==> src/rtl/regfile_pkg.sv <==
// Shared constants, state encoding and address-protection helper for the
// register-file write-port arbiter.
package regfile_pkg;

  localparam int unsigned ADDR_W    = 8;
  localparam int unsigned DATA_W    = 64;
  localparam int unsigned NUM_REGS  = 100;
  localparam logic [63:0] REG1_INIT = 64'hFFFF;

  localparam int unsigned REG_ZERO = 0;
  localparam int unsigned REG_ONES = 1;

  typedef enum logic {
    S_INIT = 1'b0,
    S_RUN  = 1'b1
  } state_t;

  // Registers 0 and 1 hold fixed values; anything past the implemented range is dropped.
  function automatic logic is_writable(input int unsigned addr, input int unsigned nregs);
    return (addr != REG_ZERO) && (addr != REG_ONES) && (addr < nregs);
  endfunction

endpackage

==> src/rtl/rr_arbiter.sv <==
// Combinational round-robin picker: the first asserted request at or after
// ptr (wrapping) wins. The pointer register lives in the parent.
module rr_arbiter #(
  parameter int unsigned NUM_REQ = 3,
  parameter int unsigned IDX_W   = $clog2(NUM_REQ)
) (
  input  logic [NUM_REQ-1:0] req,
  input  logic [IDX_W-1:0]   ptr,
  input  logic               en,
  output logic [NUM_REQ-1:0] grant,
  output logic [IDX_W-1:0]   grant_idx
);

  logic        found;
  int unsigned idx;

  always_comb begin
    grant     = '0;
    grant_idx = '0;
    found     = 1'b0;
    idx       = 0;
    if (en) begin
      for (int unsigned off = 0; off < NUM_REQ; off++) begin
        idx = (32'(ptr) + off) % NUM_REQ;
        if (!found && req[idx]) begin
          grant[idx] = 1'b1;
          grant_idx  = IDX_W'(idx);
          found      = 1'b1;
        end
      end
    end
  end

endmodule

==> src/rtl/regfile_wr_arbiter.sv <==
// Owns the register-file write port: runs the post-reset initialisation sweep,
// then shares the port round-robin between writeback requesters.
module regfile_wr_arbiter #(
  parameter int unsigned NUM_REQ   = 3,
  parameter int unsigned ADDR_W    = regfile_pkg::ADDR_W,
  parameter int unsigned DATA_W    = regfile_pkg::DATA_W,
  parameter int unsigned NUM_REGS  = regfile_pkg::NUM_REGS,
  parameter logic [63:0] REG1_INIT = regfile_pkg::REG1_INIT
) (
  input  logic                      clk,
  input  logic                      reset,
  input  logic                      soft_init,
  input  logic [NUM_REQ-1:0]        req_valid,
  input  logic [NUM_REQ*ADDR_W-1:0] req_addr,
  input  logic [NUM_REQ*DATA_W-1:0] req_data,
  output logic [NUM_REQ-1:0]        req_ready,
  output logic                      rf_we,
  output logic [ADDR_W-1:0]         rf_waddr,
  output logic [DATA_W-1:0]         rf_wdata,
  output logic                      init_done,
  output logic                      wr_err
);

  import regfile_pkg::*;

  localparam int unsigned IDX_W = $clog2(NUM_REQ);

  // Handshake: requester i transfers on a clk edge where req_valid[i] & req_ready[i];
  // ready is one-hot, combinational, and never depends on the same requester's data.
  state_t              state, state_nx;
  logic [ADDR_W-1:0]   init_cnt, init_cnt_nx;
  logic [IDX_W-1:0]    rr_ptr, rr_ptr_nx;
  logic                we_nx, done_nx, err_nx;
  logic [ADDR_W-1:0]   waddr_nx;
  logic [DATA_W-1:0]   wdata_nx;

  logic [NUM_REQ-1:0]  grant;
  logic [IDX_W-1:0]    gidx;
  logic                arb_en, xfer;
  logic [ADDR_W-1:0]   sel_addr;
  logic [DATA_W-1:0]   sel_data;

  assign arb_en    = (state == S_RUN) && !soft_init;
  assign req_ready = grant;
  assign xfer      = |grant;
  assign sel_addr  = req_addr[gidx*ADDR_W +: ADDR_W];
  assign sel_data  = req_data[gidx*DATA_W +: DATA_W];

  rr_arbiter #(
    .NUM_REQ (NUM_REQ),
    .IDX_W   (IDX_W)
  ) u_rr_arbiter (
    .req       (req_valid),
    .ptr       (rr_ptr),
    .en        (arb_en),
    .grant     (grant),
    .grant_idx (gidx)
  );

  always_comb begin
    state_nx    = state;
    init_cnt_nx = init_cnt;
    rr_ptr_nx   = rr_ptr;
    we_nx       = 1'b0;
    waddr_nx    = rf_waddr;
    wdata_nx    = rf_wdata;
    done_nx     = init_done;
    err_nx      = 1'b0;
    case (state)
      S_INIT: begin
        we_nx    = 1'b1;
        waddr_nx = init_cnt;
        wdata_nx = (32'(init_cnt) == REG_ONES) ? DATA_W'(REG1_INIT) : '0;
        if (32'(init_cnt) == NUM_REGS - 1) begin
          state_nx    = S_RUN;
          done_nx     = 1'b1;
          init_cnt_nx = '0;
        end else begin
          init_cnt_nx = init_cnt + 1'b1;
        end
      end
      S_RUN: begin
        if (soft_init) begin
          state_nx    = S_INIT;
          done_nx     = 1'b0;
          init_cnt_nx = '0;
        end else if (xfer) begin
          rr_ptr_nx = (32'(gidx) == NUM_REQ - 1) ? '0 : gidx + 1'b1;
          // Protected or out-of-range writes are still consumed so the requester never stalls.
          if (is_writable(32'(sel_addr), NUM_REGS)) begin
            we_nx    = 1'b1;
            waddr_nx = sel_addr;
            wdata_nx = sel_data;
          end else begin
            err_nx = 1'b1;
          end
        end
      end
      default: state_nx = S_INIT;
    endcase
  end

  always_ff @(posedge clk or posedge reset) begin
    if (reset) begin
      state     <= S_INIT;
      init_cnt  <= '0;
      rr_ptr    <= '0;
      rf_we     <= 1'b0;
      rf_waddr  <= '0;
      rf_wdata  <= '0;
      init_done <= 1'b0;
      wr_err    <= 1'b0;
    end else begin
      state     <= state_nx;
      init_cnt  <= init_cnt_nx;
      rr_ptr    <= rr_ptr_nx;
      rf_we     <= we_nx;
      rf_waddr  <= waddr_nx;
      rf_wdata  <= wdata_nx;
      init_done <= done_nx;
      wr_err    <= err_nx;
    end
  end

endmodule

==> config.mk <==
export PLATFORM = asap7
export DESIGN_NAME = regfile_wr_arbiter
export DESIGN_NICKNAME = d
export VERILOG_FILES = /design/src/rtl/regfile_pkg.sv /design/src/rtl/rr_arbiter.sv /design/src/rtl/regfile_wr_arbiter.sv
export SDC_FILE = /design/constraint.sdc
export NUM_CORES = 1
export LEC_CHECK = 0
export ABC_CLOCK_PERIOD_IN_PS = 810
export BUFFER_PORTS_ARGS = -buffer_cell BUFx2_ASAP7_75t_R
export CORE_MARGIN = 1.2
export CORE_UTILIZATION = 50
export CORNER = BC
export DETAILED_ROUTE_END_ITERATION = 12
export PLACE_DENSITY = 0.83
export SLEW_MARGIN = 20
export SYNTH_ARGS = -nofsm -noshare
export SYNTH_HDL_FRONTEND = slang
export SYNTH_SLANG_ARGS = --single-unit
export TNS_END_PERCENT = 1
==> constraint.sdc <==
# times in ps, capacitances in fF
create_clock -name clk -period 810 [get_ports clk]
set_clock_uncertainty 15 [all_clocks]
set_input_delay 162 -clock clk [delete_from_list [all_inputs] [get_ports clk]]
set_output_delay 162 -clock clk [all_outputs]
set_load 3 [all_outputs]
# Word level (Yosys, flattened, before mapping)
# Index checks and enable logic that the tools add are counted.
[word_totals]
inputBits = 222
ff_bits = 86
out_inout_bits = 78
word_cells = 106
[classes]
addsub = 4
n_reduce_logical = 16
order_cmp = 7
bitwise_logic = 4
n_div = 3
n_eq_ne = 9
mux = 53
shift = 2
[op_table]
columns = ["op", "n"]
rows = [
  ["two-way mux 64 bit", 3],
  ["indexed part select 192 x 9 -> 64 bit", 1],
  ["case mux 64 bit (2 select lines)", 1],
  ["greater-or-equal comparator 32 x 1 -> 1 bit (second input constant)", 3],
  ["less-than comparator 32 x 3 -> 1 bit (second input constant)", 3],
  ["modulo 32 x 2 -> 32 bit (second input constant)", 2],
  ["two-way mux 8 bit", 5],
  ["modulo 2 x 2 -> 32 bit (second input constant)", 1],
  ["case mux 8 bit (2 select lines)", 2],
  ["indexed part select 24 x 6 -> 8 bit", 1],
  ["two-way mux 1 bit", 21],
  ["two-way mux 3 bit", 6],
  ["two-way mux 16 bit", 1],
  ["two-way mux 2 bit", 5],
  ["adder 8 x 1 -> 8 bit (second input constant)", 1],
  ["equality test 8 x 1 -> 1 bit (second input constant)", 1],
  ["equality test 8 x 7 -> 1 bit (second input constant)", 1],
  ["logical AND 1 bit", 8],
  ["less-than comparator 8 x 7 -> 1 bit (second input constant)", 1],
  ["!= test 8 x 1 -> 1 bit (second input constant)", 1],
  ["nonzero test 8 bit", 1],
  ["binary-select mux 1 bit (select 2 bit)", 3],
  ["demux 1 bit (select 2 bit)", 3],
  ["!= test 2 bit (second input constant)", 3],
  ["other kinds (12)", 20],
]

# Depth between registers and ports, before layout
# Gate-level depths: netlist (run 1).
[depth]
word_depth = 21
ltp_mapped = 14

# By module
# Synthesis (run 1) repeated with hierarchy kept, for this count alone.
[unflattened]
hier_cells = 640
area_unflattened_um2 = 86.328
[modules_own_cells]
columns = ["mod", "cells_each", "area_each_um2", "instances"]
rows = [
  ["regfile_wr_arbiter", 623, 84.914, 1],
  ["rr_arbiter", 17, 1.414, 1],
]

# Worst setup path after synthesis (run 1)
# Ideal clock, no wire load.
[synth_timing]
path_type = "in2reg"
from = "in req_valid[0]"
to = "reg rf_wdata[0]"
path_stages = 13
t_required_ps = 779.8
arrival_time_ps = 423.3
n_path_buf = 2
setup_slack_ps = 356.5
path_cell_list = "AND2x2 AO21x1 OR4x1 BUFx6f AND2x4 AO21x1 OR5x1 NAND3x1 AND2x4 INVx3 BUFx3 OA211x2 AOI21x1"
[synth_via]
elab_chain_len = 18
elab_cells_between_ends = 41
[synth_lines]
columns = ["item", "line_no", "rtl"]
rows = [
  ["start, declared", "regfile_wr_arbiter.sv:13", "input logic [NUM_REQ-1:0] req_valid,"],
  ["parallel branches: the longest is 18 deep, another holds binary-select mux 1 bit (select 2 bit)", "--", ""],
  ["end signal, assigned", "regfile_wr_arbiter.sv:119", "rf_wdata <= wdata_nx;"],
  ["end, declared", "regfile_wr_arbiter.sv:19", "output logic [DATA_W-1:0] rf_wdata,"],
]
# Parallel ways; which one is timed is not known. The select of a mux whose other input is x is not followed.
# A chain may end at the register's enable or synchronous reset.

# Worst setup path in the final report (run 1)
[layout_timing]
from = "in req_valid[0]"
to = "reg rf_wdata[2]"
# The elaborated chain is that of the path after synthesis.

==> impl_metrics.py, run 1 <==
metrics = {
    "status": {
        "status": "finished, final reports clean",
    },
    "worst_setup_path": {
        "crit_required_ps": 828,
        "cp-end-kind": "flop",
        "critPathKind": "in2reg",
        "cp_slowest_cell": "NAND3x1",
        "crit_family": "simple AND/OR/NAND/NOR gates",
        "max_stage_delay_ps": 80,
        "crit_fanout": 50,
        "r2r-end": "rf_wdata[2]",
        "arrival_ps": 740,
        "r2r-start": "state",
        "cp_cell_sequence": "BUFx2 -> AND2x2 -> AO211x2 -> AO21x1 -> BUFx3 -> INVx1 -> OA31x2 -> NAND2x1 -> OR5x1 -> NAND3x1 -> AND2x4 -> INVx3 -> OA211x2 -> AOI21x1",
        "worstRegToRegCells": 14,
        "crit_buf_inv": 4,
        "reg2reg_slack_ps": 130,
        "path_depth": 14,
        "critPathLaunchType": "primary input",
    },
    "route": {
        "wl_m2_um": 805,
        "drcViolationCount": 0,
        "wl_m4_um": 352,
        "drt_iter0_markers": 231,
        "vias": 8119,
        "drt-vias-per-instance": 6.82,
        "dr.pass1.iters": 5,
        "wl_per_cell_um": 2.07,
        "wirelength_mm": 2.46,
        "final_antenna_net_count": 0,
        "route.m3.wl_mm": 1.12,
    },
    "timing": {
        "setup_viol": 0,
        "finalCritPeriodShare_pct": 89.1,
        "fmax_mhz": 1390,
        "fin_crit_ps": 722,
        "slew_headroom_pct": 44.0,
        "drv_slew": 0,
        "tns_ps": 0,
        "worst_pin_slew_ps": 179,
        "holdWs_ps": 24.1,
        "setup_slack_ps": 88.4,
        "hold_viol_final": 0,
        "rsz0062_at_grt": "no",
    },
    "synthesis": {
        "async_flop_share_pct": 100,
        "yosysSeqAreaShare_pct": 36.8,
        "synth-seq-cells": 86,
        "yosysTopAreaCellShare_pct": 36.8,
        "synth-warning-count": 1,
        "synth_most_common_cell": "AO21x1",
        "netlist_instances": 742,
        "syn_area_um2": 88.6,
        "syn_avg_cell_area_um2": 0.119,
        "synth_common_cells": "AO21x1, INVx1, AND2x2",
        "synth.distinct_cells": 33,
        "synth_top_cell_by_area": "DFFASRHQNx1",
        "synthTopCellsByArea": "DFFASRHQNx1, AO21x1, AND2x2",
        "synthFlopType": "DFFASRHQNx1",
    },
    "layout": {
        "fin_nets": 1311,
        "fillers": 988,
        "fin_cells": 1190,
        "syn_to_final_growth_pct": 29.6,
        "diodes": 0,
        "design_area_um2": 115,
        "drive_above_1_share_pct": 44.9,
    },
    "clock_tree": {
        "cts_made_buffers": 9,
        "ctsHoldBuffers": 0,
        "clock-sinks": 86,
        "root_buffer": "BUFx4",
        "post-cts-setup-buffers": 0,
        "cts-htree-levels": 3,
        "clk_pin_slew_ps": 20,
        "clk-insertion-delay-late_ps": 49,
        "clock_path_buffers": 2,
        "cts_tree": "built",
        "cts-resized-gates": 0,
    },
    "min_path": {
        "worstHoldPathType": "reg2reg",
        "hold_path_end": "rf_wdata[0]",
        "hp-start": "rf_wdata[0]",
        "hold_path_depth": 1,
    },
    "global_routing": {
        "grt_usage_pct": 11.9,
        "grt_max_degree": 66,
        "grt_overflow": 0,
        "grt_pass1_vias": 7522,
        "grt_pass1_wl_mm": 3.78,
    },
    "floorplan": {
        "dieArea_um2": 247,
        "num_rows": 48,
        "die_w_um": 15.7,
        "initial_core_util_pct": 51.7,
        "ios": 300,
        "core_um2": 171,
        "die_y_um": 15.7,
    },
    "power_and_ir_drop": {
        "power.density_nw_per_um2": 4300,
        "power_frac_seq_pct": 35.3,
        "switching_share_pct": 40.1,
        "power_frac_comb_pct": 46.1,
        "p_sw_uw": 198,
        "power.internal_uw": 295,
        "vdd_drop_max_v": 0.00142,
        "clkPwrFrac_pct": 18.6,
        "p_leak_uw": 0.0596,
    },
    "run": {
        "max_cap_violations": 0,
    },
    "placed_design": {
        "placed_area_um2": 113,
        "post-place-ws_ps": 74.7,
        "portBuffers": 299,
        "gp_congestion": 0.582,
        "hpwl_mm": 1.93,
        "place_inst": 1174,
    },
}
kinds of logic (layout without fill, tap and decap cells):
group | Yosys count | count (layout) | synth area share, %
simple gates | 205 | 205 | 20.8
buf+inv | 186 | 453 | 11.3
flops | 86 | 86 | 36.8
other cells | 1 | 86 | 0.0494
xor+xnor | 1 | 1 | 0.181
compound gates | 263 | 263 | 30.9
layout by cell type (no fill, tap or decap), types with 2 or more instances in the layout:
cell type,instances
OR4x1,5
BUFx3,8
INVx2,3
OR5x1,2
OR3x1,5
AND3x1,39
INVx1,126
OA211x2,49
OA21x2,8
OAI22x1,2
BUFx4,9
OAI21x1,8
TIEHIx1,86
BUFx2,299
NAND2x1,32
AO32x1,6
DFFASRHQNx1,86
AND2x2,95
OR2x2,5
INVx5,2
AO21x1,145
AO211x2,2
NOR2x1,16
INVx3,5
AOI21x1,18
AO22x1,6
AO221x1,16
NAND3x1,2
AND2x4,2
layout make-up:
| type | instances | area [µm²] | share of cell area, % |
|---|---|---|---|
| Multi-Input combinational cell | 469 | 46.0 | 40.0 |
| Sequential cell | 86 | 32.6 | 28.4 |
| Timing Repair Buffer | 307 | 22.5 | 19.6 |
| Inverter | 130 | 5.76 | 5.01 |
| Tie cell | 86 | 3.76 | 3.27 |
| Tap cell | 96 | 2.80 | 2.44 |
| Clock buffer | 9 | 0.919 | 0.800 |
| Clock inverter | 7 | 0.583 | 0.508 |
routing by layer:
| metal | GRT usage (%) | share of wire, % | up-vias |
|---|---|---|---|
| M7 | 0 | 0 | - |
| M6 | 0 | 0.081 | 0 |
| M5 | 5.15 | 7.2 | 4 |
| M4 | 4.50 | 14 | 204 |
| M3 | 23.0 | 46 | 694 |
| M2 | 25.7 | 33 | 4133 |
| M1 | - | - | 3084 |
power by group through the flow:
stage,clock network [µW],registers (µW),logic (µW)
2_1_floorplan,0,175,166
3_3_place_gp,0,177,225
3_5_place_dp,0,178,227
4_1_cts,92.4,174,227
6_report,91.9,174,227
5_1_grt,98.0,176,238
through the flow:
stage,power (µW),utilization (%)
floorplan,342,-
global placement,403,66.1
detailed placement,405,66.1
CTS,494,67.0
global route,512,67.0
finish,494,67.0
sequential cells by signal, indices dropped and copies added (netlist names):
name       flops
state          1
rf_waddr       8
rf_wdata      64
rf_we          1
init_cnt       8
wr_err         1
rr_ptr         2
init_done      1
how the worst max path moves through the flow:
stage | slack (ps) | start | to
after global placement | 79 | req_valid[0] | rf_wdata[1]
after floorplan | 356 | req_valid[0] | rf_wdata[0]
after detailed placement | 75 | req_valid[0] | rf_wdata[1]
final | 88 | req_valid[0] | rf_wdata[2]
after global routing | 79 | req_valid[0] | rf_wdata[1]
after CTS | 126 | req_valid[0] | rf_wdata[1]
(Power assumes the default switching activity.)
==> run 2: changes to the inputs <==
Settings changed: RECOVER_POWER set to 25.
==> run 2 against run 1 <==
  * First-iteration DRC count is the same
  * Critical path type unchanged
  * Final cell count unchanged
  * Non-clock buffer count unchanged
  * Routed wire length grew 0.12%
  * Die area is the same
  * Setup slack improved by 0.70 ps
  * Sequential share of layout area hardly changed
==> impl_metrics.py, run 2 (same netlist as run 1, synthesis figures left out) <==
metrics = {
    "status": {
        "status": "finished, final reports clean",
    },
    "floorplan": {
        "die_w_um": 15.7,
        "dieArea_um2": 247,
        "die_y_um": 15.7,
        "ios": 300,
        "num_rows": 48,
        "initial_core_util_pct": 51.7,
        "core_um2": 171,
    },
    "min_path": {
        "worstHoldPathType": "reg2reg",
    },
    "timing": {
        "drv_slew": 0,
        "finalCritPeriodShare_pct": 89.0,
        "hold_viol_final": 0,
        "setup_viol": 0,
        "fin_crit_ps": 721,
        "rsz0062_at_grt": "no",
        "slew_headroom_pct": 12.3,
        "holdWs_ps": 24.1,
        "worst_pin_slew_ps": 281,
        "fmax_mhz": 1390,
        "tns_ps": 0,
    },
    "clock_tree": {
        "root_buffer": "BUFx4",
        "cts-htree-levels": 3,
        "clk_pin_slew_ps": 20,
        "clock-sinks": 86,
        "cts-resized-gates": 0,
        "post-cts-setup-buffers": 0,
        "cts_tree": "built",
        "clk-insertion-delay-late_ps": 49,
        "clock_path_buffers": 2,
        "cts_made_buffers": 9,
        "ctsHoldBuffers": 0,
    },
    "route": {
        "vias": 8122,
        "wirelength_mm": 2.46,
        "drt_iter0_markers": 231,
        "final_antenna_net_count": 0,
        "dr.pass1.iters": 4,
        "wl_per_cell_um": 2.07,
        "drt-vias-per-instance": 6.83,
        "drcViolationCount": 0,
    },
    "worst_setup_path": {
        "critPathKind": "in2reg",
        "arrival_ps": 739,
        "critPathLaunchType": "primary input",
        "cp_cell_sequence": "BUFx2 -> AND2x2 -> AO211x2 -> AO21x1 -> BUFx3 -> INVx1 -> OA31x2 -> NAND2x1 -> OR5x1 -> NAND3x1 -> AND2x4 -> INVx3 -> OA211x2 -> AOI21x1",
        "max_stage_delay_ps": 80,
        "cp_slowest_cell": "NAND3x1",
        "crit_required_ps": 828,
        "crit_fanout": 50,
        "cp-end-kind": "flop",
    },
    "global_routing": {
        "grt_overflow": 0,
        "grt_max_degree": 66,
        "grt_pass1_wl_mm": 3.78,
        "grt_pass1_vias": 7522,
        "grt_usage_pct": 11.9,
    },
    "placed_design": {
        "hpwl_mm": 1.93,
        "portBuffers": 299,
        "gp_congestion": 0.582,
        "placed_area_um2": 113,
    },
    "layout": {
        "largest_register": "rf_wdata",
        "reg_top3": "rf_wdata x64, init_cnt x8, rf_waddr x8",
        "design_area_um2": 115,
        "syn_to_final_growth_pct": 29.6,
        "fin_nets": 1311,
        "final_common_cell": "BUFx2",
        "drive_above_1_share_pct": 44.8,
        "diodes": 0,
        "final_cell_mix": "BUFx2, AO21x1, INVx1, AND2x2",
        "largest_reg_flops": 64,
    },
    "power_and_ir_drop": {
        "vdd_drop_max_v": 0.00143,
        "power.density_nw_per_um2": 4300,
        "p_leak_uw": 0.0595,
        "total_power_uw": 494,
    },
    "run": {
        "max_cap_violations": 0,
    },
}
==> run 2: cell types whose count changed in the layout (fill, tap and decap cells not counted) <==
| cell | before | now |
|---|---|---|
| BUFx2 | 299 | 302 |
| BUFx3 | 8 | 5 |
| INVx1 | 126 | 127 |
| INVx2 | 3 | 2 |
==> run 2: worst paths after layout <==
path | from | end | slack, ps | depth (start not counted)
max | req_valid[0] | rf_wdata[5] | 89 | 14
min | rf_wdata[0] | rf_wdata[0] | 24 | 1
max reg2reg | state | rf_wdata[5] | 132 | 14
min reg2reg | rf_wdata[0] | rf_wdata[0] | 24 | 1
max in group asynchronous | reset | rf_wdata[33] | 469 | 3
min in group asynchronous | reset | rf_wdata[35] | 163 | 2
==> run 2: critical path, delay by kind of cell <==
| family | cells | cell delay [ps] |
|---|---|---|
| and+or+nand+nor | 5 | 199 |
| buffers and inverters | 4 | 166 |
| AOI/OAI and AO/OA | 5 | 141 |
==> run 2: final cells by class <==
cell class / instances / area [µm²]
Tap cell: 96 / 2.80
Sequential cell: 86 / 32.6
Multi-Input combinational cell: 469 / 46.0
Tie cell: 86 / 3.76
Timing Repair Buffer: 307 / 22.5
Fill cell: 988 / 56.6
Clock inverter: 7 / 0.583
Clock buffer: 9 / 0.919
Inverter: 130 / 5.74
==> run 2: through the flow <==
| stage | worst slack, ps | util [%] | instances |
|---|---|---|---|
| 3_5_place_dp | 74.7 | 66.1 | 1174 |
| 3_3_place_gp | 78.7 | 66.1 | 1174 |
| 6_report | 89.1 | 67.0 | 1190 |
| 2_1_floorplan | 356 | - | 827 |
| 4_1_cts | 126 | 67.0 | 1190 |
| 5_1_grt | 79.6 | 67.0 | 1190 |
==> run 2: per-layer routing <==
metal | up-vias | wire (µm) | GRT usage [%]
M5 | 0 | 179 | 5.15
M2 | 4141 | 811 | 25.7
M1 | 3084 | - | -
M3 | 695 | 1120 | 23.0
M4 | 202 | 347 | 4.50
M7 | - | 0 | 0
M6 | 0 | 0 | 0
==> run 2: where the power goes <==
part | internal [µW] | total [µW] | switching (µW)
sequential | 152 | 175 | 22.5
combinational | 111 | 227 | 116
clock | 32.0 | 92.0 | 60.0
total | 295 | 494 | 198
==> run 3: changes to the inputs <==
Settings changed: CORE_UTILIZATION 50 to 38, PLACE_DENSITY 0.83 to 0.75, SYNTH_HIERARCHICAL set to 1, SYNTH_MINIMUM_KEEP_SIZE set to 0.
==> run 3 against run 2 <==
  * Hold slack better by 5.2 ps
  * Critical path type unchanged
  * Global-route usage is 2.6 points lower
  * Design area is 2.6% lower
  * Via count is 6.4% lower
  * First-iteration DRC count is 13% lower
  * Combinational power is 42% lower
  * Critical path depth is 3 lower
  * Utilization is 17 points lower
==> impl_metrics.py, run 3 <==
metrics = {
    "status": {
        "status": "finished, final reports clean",
    },
    "synthesis": {
        "synth-warning-count": 33,
        "yosysTopAreaCellShare_pct": 37.8,
        "synth.distinct_cells": 40,
        "syn_area_um2": 86.3,
        "netlist_instances": 640,
        "synth_common_cells": "INVx1, DFFASRHQNx1, AO21x1",
        "synthTopCellsByArea": "DFFASRHQNx1, AO21x1, AND2x2",
        "synth_most_common_cell": "INVx1",
        "synth_fa_ha_area_share_pct": 0,
        "yosysSeqAreaShare_pct": 37.8,
        "synth_top_cell_by_area": "DFFASRHQNx1",
        "synth-seq-cells": 86,
        "syn_avg_cell_area_um2": 0.135,
        "synthFlopType": "DFFASRHQNx1",
        "async_flop_share_pct": 100,
        "synth_comb_area_leader": "compound AO/OA/AOI/OAI gates",
        "yosys.area_share.simple_pct": 20.5,
        "synth_compound_area_share_pct": 29.9,
        "synthXorXnorAreaFrac_pct": 0.557,
    },
    "clock_tree": {
        "root_buffer": "BUFx4",
        "clk-insertion-delay-late_ps": 49,
        "cts-htree-levels": 3,
        "clk_pin_slew_ps": 21,
        "ctsHoldBuffers": 0,
        "clock-sinks": 86,
        "cts_tree": "built",
        "cts_made_buffers": 9,
        "cts-resized-gates": 0,
        "clock_path_buffers": 2,
        "post-cts-setup-buffers": 0,
    },
    "timing": {
        "drv_slew": 0,
        "rsz0062_at_grt": "no",
        "fin_crit_ps": 571,
        "fmax_mhz": 1750,
        "setup_viol": 0,
        "hold_viol_final": 0,
        "slew_headroom_pct": 13.8,
        "worst_pin_slew_ps": 276,
        "setup_slack_ps": 239,
        "finalCritPeriodShare_pct": 70.4,
        "tns_ps": 0,
    },
    "global_routing": {
        "grt_usage_pct": 9.31,
        "grt_overflow": 0,
        "grt_pass1_vias": 7179,
        "grt_pass1_wl_mm": 3.65,
        "grt_max_degree": 78,
    },
    "worst_setup_path": {
        "cp-end-kind": "flop",
        "arrival_ps": 590,
        "critPathLaunchType": "primary input",
        "critPathKind": "in2reg",
        "crit_fanout": 77,
        "crit_required_ps": 829,
    },
    "min_path": {
        "worstHoldPathType": "reg2reg",
    },
    "route": {
        "wirelength_mm": 2.44,
        "wl_per_cell_um": 2.22,
        "drt-vias-per-instance": 6.90,
        "final_antenna_net_count": 0,
        "drcViolationCount": 0,
        "drt_iter0_markers": 200,
        "dr.pass1.iters": 4,
        "vias": 7601,
    },
    "floorplan": {
        "die_y_um": 17.5,
        "initial_core_util_pct": 38.7,
        "num_rows": 55,
        "dieArea_um2": 305,
        "core_um2": 223,
        "die_w_um": 17.5,
        "ios": 300,
    },
    "layout": {
        "largest_register": "rf_wdata",
        "drive_above_1_share_pct": 45.8,
        "diodes": 0,
        "final_common_cell": "BUFx2",
        "fin_nets": 1208,
        "largest_reg_flops": 64,
        "design_area_um2": 112,
        "ff_latch_area_um2": 32.6,
        "syn_to_final_growth_pct": 29.5,
        "multiInputGateArea_um2": 43.9,
        "fillers": 1232,
        "fin_cells": 1101,
        "final_cell_mix": "BUFx2, INVx1, DFFASRHQNx1, TIEHIx1, AO21x1",
        "reg_top3": "rf_wdata x64, init_cnt x8, rf_waddr x8",
    },
    "placed_design": {
        "post-place-ws_ps": 213,
        "portBuffers": 299,
        "place_inst": 1085,
        "placed_area_um2": 110,
        "hpwl_mm": 1.86,
        "gp_congestion": 0.565,
    },
    "power_and_ir_drop": {
        "vdd_drop_max_v": 0.00105,
        "total_power_uw": 379,
        "power.density_nw_per_um2": 3390,
        "p_leak_uw": 0.0536,
    },
    "run": {
        "max_cap_violations": 0,
    },
}
## run 3: cell types whose count changed after synthesis, moves of 15 or more
cell / previous run / this run
AND3x2: 0 / 30
AO221x1: 16 / 42
AOI22x1: 1 / 17
AOI221x1: 0 / 17
AND2x2: 95 / 77
OA211x2: 49 / 2
INVx1: 127 / 97
AND3x1: 39 / 17
AOI21x1: 18 / 3
AO21x1: 145 / 80
## run 3: worst max-delay path, stage by stage
cell and delay, ps:
BUFx2 13, NOR2x1 22, OA211x2 50, INVx5 29
AND2x4 57, AO22x1 42, OA31x2 27, AO211x2 36
BUFx6f 33, AO221x1 34, AND3x2 21
## run 3: worst paths after layout
path	startpoint	end	slack [ps]	cells past startpoint
worst min register to register	rf_waddr[0]	rf_waddr[0]	29	1
worst max-delay path	soft_init	rf_wdata[54]	239	11
max in group asynchronous	reset	rf_waddr[7]	471	3
worst max register to register	state	rf_wdata[54]	250	10
worst min-delay path	rf_waddr[0]	rf_waddr[0]	29	1
min in group asynchronous	reset	rf_wdata[23]	156	2
## run 3: metal layers
layer	up-vias	wire [µm]	global-route usage [%]	share of wire (%)
M1	2844	-	-	-
M2	3947	824	19.5	34
M3	596	1160	18.9	48
M4	214	239	2.55	9.8
M5	0	215	4.70	8.8
M6	0	0	0	0
M7	-	0	0	0
## run 3: cell families (layout without fill, tap and decap cells)
kind of cell    Yosys count  after routing
xor+xnor                  3              3
simple gates            191            191
other cells               1             86
compound gates          206            206
flops                    86             86
buf+inv                 153            419
## run 3: final cells by class
class	count	share of cell area [%]
tie cells	86	3.36
repair buffers	304	19.9
flip-flops and latches	86	29.2
clock inverters	6	0.482
well taps	110	2.87
inverters	99	3.95
clock buffers	10	0.978
multi-input cells	400	39.3
## run 3: power breakdown
| group | switching (µW) | internal (µW) | total (µW) |
|---|---|---|---|
| combinational | 65.0 | 66.8 | 132 |
| sequential | 17.4 | 131 | 149 |
| clock | 61.0 | 37.3 | 98.4 |
## run 3: metrics by stage
stage / utilization (%) / hold WS (ps)
after CTS: 50.2 / 29.6
after global routing: 50.2 / 31.5
after global placement: 49.4 / 28.7
final: 50.2 / 29.4
after detailed placement: 49.4 / 29.4
after floorplan: - / 26.8
